**config.mk**
```make
export PLATFORM = ihp-sg13g2
export DESIGN_NAME = mmips_wb_arbiter
export DESIGN_NICKNAME = d
export VERILOG_FILES = /design/src/rtl/mmips_wb_arbiter_pkg.sv /design/src/rtl/mmips_wb_fifo.sv /design/src/rtl/mmips_wb_arbiter.sv
export SDC_FILE = /design/constraint.sdc
export NUM_CORES = 1
export LEC_CHECK = 0
export BUFFER_PORTS_ARGS = -buffer_cell sg13g2_buf_2
export CAP_MARGIN = 40
export CORE_UTILIZATION = 45
export CTS_CLUSTER_DIAMETER = 120
export DETAILED_ROUTE_END_ITERATION = 10
export GPL_ROUTABILITY_DRIVEN = 0
export PLACE_DENSITY = 0.67
export SLEW_MARGIN = 15
export SYNTH_ARGS = -nofsm -noshare
export SYNTH_HDL_FRONTEND = slang
export SYNTH_SLANG_ARGS = --single-unit
```
**constraint.sdc**
```tcl
create_clock -name clk -period 1.5 [get_ports clk]
set_input_delay 0.45 -clock clk [delete_from_list [all_inputs] [get_ports clk]]
set_output_delay 0.45 -clock clk [all_outputs]
set_load 0.01 [all_outputs]
```
**src/rtl/mmips_wb_arbiter_pkg.sv**
```systemverilog
// Shared register-file write-back types and widths for the mmips write-side front end.
package mmips_wb_arbiter_pkg;

    localparam int unsigned DWORD = 32;
    localparam int unsigned RADDR = 5;
    localparam int unsigned NREGS = 32;

    typedef struct packed {
        logic [RADDR-1:0] addr;
        logic [DWORD-1:0] data;
    } wb_entry_t;

    typedef enum logic [1:0] {
        SRC_NONE = 2'd0,
        SRC_ALU  = 2'd1,
        SRC_FIFO = 2'd2
    } wb_src_e;

endpackage

```
**src/rtl/mmips_wb_fifo.sv**
```systemverilog
// Synchronous load-result FIFO: registered head, no fall-through, pointers wrap modulo DEPTH.
module mmips_wb_fifo
    import mmips_wb_arbiter_pkg::*;
#(
    parameter int unsigned DEPTH = 4,
    parameter int unsigned AW    = 2
) (
    input  logic      clk,
    input  logic      rst,
    input  logic      push_i,
    input  wb_entry_t data_i,
    input  logic      pop_i,
    output wb_entry_t head_o,
    output logic [AW:0] count_o,
    output logic      full_o,
    output logic      empty_o
);

    localparam logic [AW:0] FULL_CNT = (AW+1)'(DEPTH);

    wb_entry_t       mem_q [DEPTH];
    logic [AW-1:0]   wr_ptr_q, wr_ptr_d;
    logic [AW-1:0]   rd_ptr_q, rd_ptr_d;
    logic [AW:0]     count_q,  count_d;
    logic            do_push, do_pop;

    assign full_o  = (count_q == FULL_CNT);
    assign empty_o = (count_q == '0);
    assign do_push = push_i && !full_o;
    assign do_pop  = pop_i && !empty_o;
    assign head_o  = mem_q[rd_ptr_q];
    assign count_o = count_q;

    always_comb begin
        wr_ptr_d = wr_ptr_q;
        rd_ptr_d = rd_ptr_q;
        count_d  = count_q;
        if (do_push) wr_ptr_d = wr_ptr_q + 1'b1;
        if (do_pop)  rd_ptr_d = rd_ptr_q + 1'b1;
        if (do_push && !do_pop)      count_d = count_q + 1'b1;
        else if (do_pop && !do_push) count_d = count_q - 1'b1;
    end

    always_ff @(posedge clk) begin
        if (rst) begin
            wr_ptr_q <= '0;
            rd_ptr_q <= '0;
            count_q  <= '0;
        end else begin
            wr_ptr_q <= wr_ptr_d;
            rd_ptr_q <= rd_ptr_d;
            count_q  <= count_d;
        end
    end

    // Storage needs no reset: entries are only visible once the count covers them.
    always_ff @(posedge clk) begin
        if (!rst && do_push) mem_q[wr_ptr_q] <= data_i;
    end

endmodule

```
**src/rtl/mmips_wb_arbiter.sv**
```systemverilog
// Register-file write-port arbiter: ALU results take priority, buffered loads drain in gaps,
// and a pending-load scoreboard reports one busy bit per register.
module mmips_wb_arbiter
    import mmips_wb_arbiter_pkg::*;
#(
    parameter int unsigned DEPTH = 4,
    parameter int unsigned AW    = 2
) (
    input  logic             clk,
    input  logic             rst,
    input  logic             alu_valid,
    input  logic [RADDR-1:0] alu_addr,
    input  logic [DWORD-1:0] alu_data,
    input  logic             ld_valid,
    output logic             ld_ready,
    input  logic [RADDR-1:0] ld_addr,
    input  logic [DWORD-1:0] ld_data,
    input  logic             issue_valid,
    input  logic [RADDR-1:0] issue_addr,
    output logic             w,
    output logic [RADDR-1:0] w_addr_reg,
    output logic [DWORD-1:0] w_data_reg,
    output logic [NREGS-1:0] busy_mask,
    output logic [AW:0]      fifo_count
);

    wb_entry_t        head, ld_entry, sel;
    wb_src_e          src;
    logic             fifo_empty, fifo_full, pop;
    logic             w_q;
    wb_entry_t        wb_q;
    logic [NREGS-1:0] busy_q, busy_d;

    assign ld_entry = '{addr: ld_addr, data: ld_data};

    mmips_wb_fifo #(
        .DEPTH (DEPTH),
        .AW    (AW)
    ) u_fifo (
        .clk     (clk),
        .rst     (rst),
        .push_i  (ld_valid && ld_ready),
        .data_i  (ld_entry),
        .pop_i   (pop),
        .head_o  (head),
        .count_o (fifo_count),
        .full_o  (fifo_full),
        .empty_o (fifo_empty)
    );

    // Ready depends only on the registered count, so a same-cycle pop never frees a slot early.
    assign ld_ready = !fifo_full;

    always_comb begin
        src = SRC_NONE;
        sel = head;
        if (alu_valid) begin
            src = SRC_ALU;
            sel = '{addr: alu_addr, data: alu_data};
        end else if (!fifo_empty) begin
            src = SRC_FIFO;
        end
    end

    assign pop = (src == SRC_FIFO);

    // Issue is applied after the pop-clear so a same-cycle set of the same bit wins.
    always_comb begin
        busy_d = busy_q;
        if (pop) busy_d[head.addr] = 1'b0;
        if (issue_valid) busy_d[issue_addr] = 1'b1;
        busy_d[0] = 1'b0;
    end

    always_ff @(posedge clk) begin
        if (rst) begin
            w_q    <= 1'b0;
            wb_q   <= '0;
            busy_q <= '0;
        end else begin
            w_q    <= (src != SRC_NONE) && (sel.addr != '0);
            if (src != SRC_NONE) wb_q <= sel;
            busy_q <= busy_d;
        end
    end

    assign w          = w_q;
    assign w_addr_reg = wb_q.addr;
    assign w_data_reg = wb_q.data;
    assign busy_mask  = busy_q;

endmodule

```
==> flow_metrics.py, run 1 <==
metrics = {
    "cells_and_area": {
        "drive_gt1_frac": 0.197,
        "nets": 1345,
        "syn2layout_area_growth_pct": 26.5,
        "final_cells": 1263,
        "insertedDiodeCount": 0,
        "largest_reg_flops": 148,
        "nFillCells": 2084,
        "finalInstanceArea_sq_um": 24000,
        "final_core_util": 0.585,
    },
    "setup_path": {
        "crit_type": "flip-flop to flip-flop",
        "start_kind": "flip-flop",
        "crit_fanout": 7,
        "cp.arrival_ps": 1560,
        "end_kind": "flip-flop",
        "rr_worst_depth": 7,
        "crit_required_ps": 1670,
    },
    "logic_synthesis": {
        "netlist_area_sq_um": 19000,
        "ys.warnings.count": 1,
        "synthDistinctLibCells": 34,
        "ys_ff_latch": 226,
        "syn_area_per_cell_sq_um": 23.6,
        "synth_top_area_frac": 0.583,
        "synth_top_cell_by_area": "dfrbpq_1",
        "dominantRegCellSynth": "dfrbpq_1",
        "ys_top_cells_by_area": "dfrbpq_1 (58%), mux2_1 (14%), mux4_1 (7.6%)",
        "synthCells": 805,
        "ys_seq_area_frac": 0.583,
    },
    "pwr": {
        "ir_worst_vdd_uv": 10700,
        "power.total_mw": 18.9,
        "powerDensity_nw_per_um2": 785,
        "power_leakage_nw": 1230,
    },
    "global_routing": {
        "grt_pass1_wl_microns": 54700,
        "antenna_found_initial": 0,
        "grt_max_degree": 9,
        "grt_overflow": 0,
        "grt_usage": 0.0816,
        "grt_pass1_vias": 7740,
    },
    "die": {
        "std_cell_rows": 53,
        "die_y_microns": 240,
        "die-area_sq_um": 57800,
        "core_area_sq_um": 41100,
        "start_util": 0.462,
        "taps": 0,
        "die_w_microns": 240,
        "pin_count": 158,
    },
    "timing": {
        "rsz0062_at_grt": "false",
        "final.setup.worst_slack_ps": 109,
        "skew_ps": 5.31,
        "drv_fanout": 0,
        "finalSetupViolCount": 0,
        "finalCritPeriodShare": 0.927,
        "post-route-min-period_ps": 1390,
        "fmax_mhz": 719,
        "hold_viol": 0,
        "max_slew.worst_pin.slew_ps": 346,
        "drv_slew": 0,
        "fin_tns_setup_ps": 0,
        "hold_slack_ps": 298,
        "maxSlewHeadroom": 0.862,
    },
    "status": {
        "outcome": "completed",
    },
    "clock_tree": {
        "htreeDepth": 3,
        "clk_latency_ps": 290,
        "cts_root_buf": "buf_8",
        "postCtsHoldBufs": 0,
        "clkSlewWorstSetupHoldPaths_ps": 20,
        "tritoncts": "done",
        "cts.sinks": 226,
        "cts_max_path_buffers": 3,
        "cts_made_buffers": 38,
    },
    "placed_design": {
        "portBuffers": 156,
        "dp_cells": 1219,
        "place_area_sq_um": 22300,
        "dp_slack_ps": -53.7,
        "hpwlAfterDp_microns": 27300,
    },
    "hold_path": {
        "whs_path_depth": 2,
        "min_path_type": "flip-flop to flip-flop",
    },
    "detailed_routing": {
        "first_pass_iters": 4,
        "vias": 6970,
        "routed_wl_microns": 35600,
        "drt_iter0_drc": 347,
        "antenna_left": 0,
        "routedWlPerCell_microns": 28.2,
        "routed_via_density": 5.52,
        "drc": 0,
    },
    "job": {
        "max_cap_violations": 0,
    },
}
[where the power goes]
| part | switching (mW) | internal [mW] |
|---|---|---|
| clock network | 1.80 | 3.63 |
| logic | 1.20 | 1.68 |
| registers | 0.484 | 10.1 |
| total | 3.48 | 15.4 |
[cell usage after synthesis (3+ instances only)]
master    count
buf_2        13
nand2_1      66
nor2b_1       7
nand2b_1      5
xnor2_1       4
a21oi_1      70
and2_1        4
buf_8        15
dfrbpq_1    226
a221oi_1     35
o21ai_1      37
mux2_1      148
nand3_1      11
inv_1        39
buf_4         8
mux4_1       38
nor3_1        4
nor4_1        3
buf_1        28
nand2_2       3
nor2_1       23
[final cells by class]
type,count,area (sq um),share of cell area
tie,227,1650,0.0686
sequential,226,11100,0.461
clock buffer,42,1710,0.0712
inverter,40,220,0.00914
timing repair buffer,256,2520,0.105
multi-input combinational,472,6850,0.285
[kinds of logic after synthesis]
family / share of synthesized area
flops: 0.583
mux: 0.218
xor+xnor: 0.00459
compound gates: 0.0785
buf+inv: 0.0556
other cells: 0.000764
simple gates: 0.0597
[critical path, cell delays in order, from the launching register on]
cell and delay (ps):
dfrbpq_1 290, buf_8 150, mux4_1 270, nor3_2 130
nand2b_1 80, buf_2 140, o21ai_1 120, a21oi_1 90
[placed cells by master (no fill, tap or decap), types with 4 or more instances in the layout]
master / Yosys / routed
a21oi_1: 70 / 70
a221oi_1: 35 / 35
and2_1: 4 / 4
buf_1: 28 / 57
buf_16: 1 / 33
buf_2: 13 / 173
buf_4: 8 / 8
buf_8: 15 / 27
dfrbpq_1: 226 / 226
inv_1: 39 / 39
mux2_1: 148 / 148
mux4_1: 38 / 38
nand2_1: 66 / 66
nand2b_1: 5 / 5
nand3_1: 11 / 11
nor2_1: 23 / 23
nor2b_1: 7 / 7
nor3_1: 4 / 4
o21ai_1: 37 / 37
tiehi: 1 / 226
xnor2_1: 4 / 4
[repair_timing]
| item | CTS | global route |
|---|---|---|
| setup buffers | 0 | 2 |
| endpoints found under the setup margin | 0 | 9 |
| resized for setup | 0 | 1 |
[worst paths after layout]
kind | from | to | slack [ps]
worst max-delay path | flip-flop | busy_mask[28]$_SDFF_PP0_ | 110
worst min-delay path | w_data_reg[5]$_SDFFE_PP0P_ | w_data_reg[5]$_SDFFE_PP0P_ | 300
worst max register to register | flip-flop | busy_mask[28]$_SDFF_PP0_ | 110
worst min register to register | w_data_reg[5]$_SDFFE_PP0P_ | w_data_reg[5]$_SDFFE_PP0P_ | 300
[routing by layer]
metal,wire [microns],part of all wire,up-vias,global-route usage
Metal5,0,0,-,0
Metal4,446,0.013,0,0
Metal3,16400,0.46,81,0.137
Metal2,18800,0.53,3093,0.195
Metal1,-,-,3796,-
Power figures use the tool's default switching activity.
==> run 2, diff against run 1 <==
--- a/config.mk
+++ b/config.mk
@@ -17,2 +17,3 @@
 export SYNTH_HDL_FRONTEND = slang
 export SYNTH_SLANG_ARGS = --single-unit
+export TNS_END_PERCENT = 20
==> constraint.sdc (replaced) <==
create_clock -name clk -period 1.5 [get_ports clk]
set_input_delay 0 -clock clk [delete_from_list [all_inputs] [get_ports clk]]
set_output_delay 0 -clock clk [all_outputs]
set_load 0.01 [all_outputs]
==> flow_metrics.py, run 2 (synthesis gave the netlist of run 1 again) <==
metrics = {
    "clock_tree": {
        "clkSlewWorstSetupHoldPaths_ps": 30,
        "cts_root_buf": "buf_8",
        "cts_max_path_buffers": 3,
        "cts_made_buffers": 38,
        "cts_setup_buffers": 0,
        "tritoncts": "done",
        "clk_latency_ps": 290,
        "htreeDepth": 3,
        "cts.sinks": 226,
    },
    "die": {
        "die-area_sq_um": 57800,
        "core_area_sq_um": 41100,
        "std_cell_rows": 53,
        "taps": 0,
        "die_y_microns": 240,
        "start_util": 0.462,
        "pin_count": 158,
        "die_w_microns": 240,
    },
    "timing": {
        "maxSlewHeadroom": 0.850,
        "finalSetupViolCount": 0,
        "finalCritPeriodShare": 0.930,
        "max_slew.worst_pin.slew_ps": 376,
        "fmax_mhz": 717,
        "drv_fanout": 0,
        "drv_slew": 0,
        "post-route-min-period_ps": 1390,
        "hold_slack_ps": 1.67,
        "skew_ps": 9.84,
        "rsz0062_at_grt": "true",
        "hold_viol": 0,
    },
    "detailed_routing": {
        "drc": 0,
        "drt_iter0_drc": 367,
        "vias": 7285,
        "antenna_left": 0,
        "routedWlPerCell_microns": 27.4,
        "routed_via_density": 5.48,
        "first_pass_iters": 4,
        "routed_wl_microns": 36400,
    },
    "status": {
        "outcome": "completed",
    },
    "setup_path": {
        "rr_worst_depth": 7,
        "cp.arrival_ps": 1550,
        "crit_cells": 7,
        "path_cells": "buf_8 -> mux4_1 -> buf_1 -> nand3_1 -> buf_1 -> o21ai_1 -> a21oi_1",
        "cp_num_buf_inv": 3,
        "end_kind": "flip-flop",
        "start_kind": "flip-flop",
        "crit_fanout": 8,
        "crit_required_ps": 1660,
        "cpLargestDelayFamily": "buffers and inverters",
        "crit_type": "flip-flop to flip-flop",
        "slowest_delay_ps": 270,
        "critPathSlowestCell": "mux4_1",
        "cpMostUsedCell": "buf_1",
    },
    "placed_design": {
        "place_area_sq_um": 22000,
        "portBuffers": 156,
        "hpwlAfterDp_microns": 27100,
        "dp_cells": 1211,
    },
    "cells_and_area": {
        "drive_gt1_frac": 0.174,
        "final_cells": 1329,
        "mostFrequentLayoutCells": "dfrbpq_1 (226), tiehi (226), buf_2 (172)",
        "finalInstanceArea_sq_um": 24900,
        "syn2layout_area_growth_pct": 31.3,
        "largest_reg_flops": 148,
        "insertedDiodeCount": 0,
        "nets": 1411,
    },
    "global_routing": {
        "grt_pass1_vias": 7881,
        "grt_pass1_wl_microns": 55800,
        "antenna_found_initial": 0,
        "busiest_layer": "Metal2",
        "use_metal4": 0.000529,
        "grt_max_degree": 9,
        "grt_usage": 0.0830,
        "metal2_usage": 0.204,
        "grt_overflow": 0,
        "grt_use_metal3": 0.134,
    },
    "pwr": {
        "ir_worst_vdd_uv": 8360,
        "powerDensity_nw_per_um2": 759,
        "power.total_mw": 18.9,
        "power_leakage_nw": 1190,
    },
    "hold_path": {
        "min_from": "alu_data[0]",
        "whs_path_depth": 3,
        "min_path_type": "primary input to flip-flop",
    },
    "job": {
        "max_cap_violations": 0,
    },
}
==> run 2: repair_timing <==
item / 4_1_cts / 5_1_grt
resized for setup: 0 / 5
setup endpoints to repair: 0 / 39
endpoints found under the hold margin: 191 / 0
hold buffers: 76 / 0
==> run 2: worst register-to-register path: stages (launching register included) <==
cell      delay, ps
dfrbpq_1        260
buf_8           150
mux4_1          270
buf_1           110
nand3_1          50
buf_1           220
o21ai_1         120
a21oi_1          90
==> run 2: routing by layer <==
layer | up-vias | wire [microns]
Metal5 | - | 0
Metal4 | 0 | 620
Metal1 | 3932 | -
Metal3 | 85 | 16300
Metal2 | 3268 | 19500
==> run 2: cell type report <==
cell class	count	area, sq um
sequential	226	11100
clock buffer	42	1710
tie	227	1650
inverter	40	220
multi-input combinational	472	6860
fill	2000	16100
timing repair buffer	322	3430
==> run 2: worst paths after layout <==
kind	endpoint	slack, ps
worst max-delay path	busy_mask[7]$_SDFF_PP0_	110
worst min-delay path	w_data_reg[0]$_SDFFE_PP0P_	2
worst max register to register	busy_mask[7]$_SDFF_PP0_	110
worst min register to register	w_addr_reg[3]$_SDFFE_PP0P_	300
==> run 2: report_power, final <==
group / switching [mW] / internal, mW
clock: 1.81 / 3.63
sequential: 0.492 / 10.1
combinational: 1.22 / 1.72
total: 3.52 / 15.4
==> run 2: metrics by stage <==
step	TNS, ps	util	worst slack (ps)
6_report	0	0.607	105
3_3_place_gp	0	0.535	90.3
4_1_cts	0	0.607	68.3
2_1_floorplan	0	-	344
3_5_place_dp	0	0.535	78.3
5_1_grt	-259	0.607	-40.7
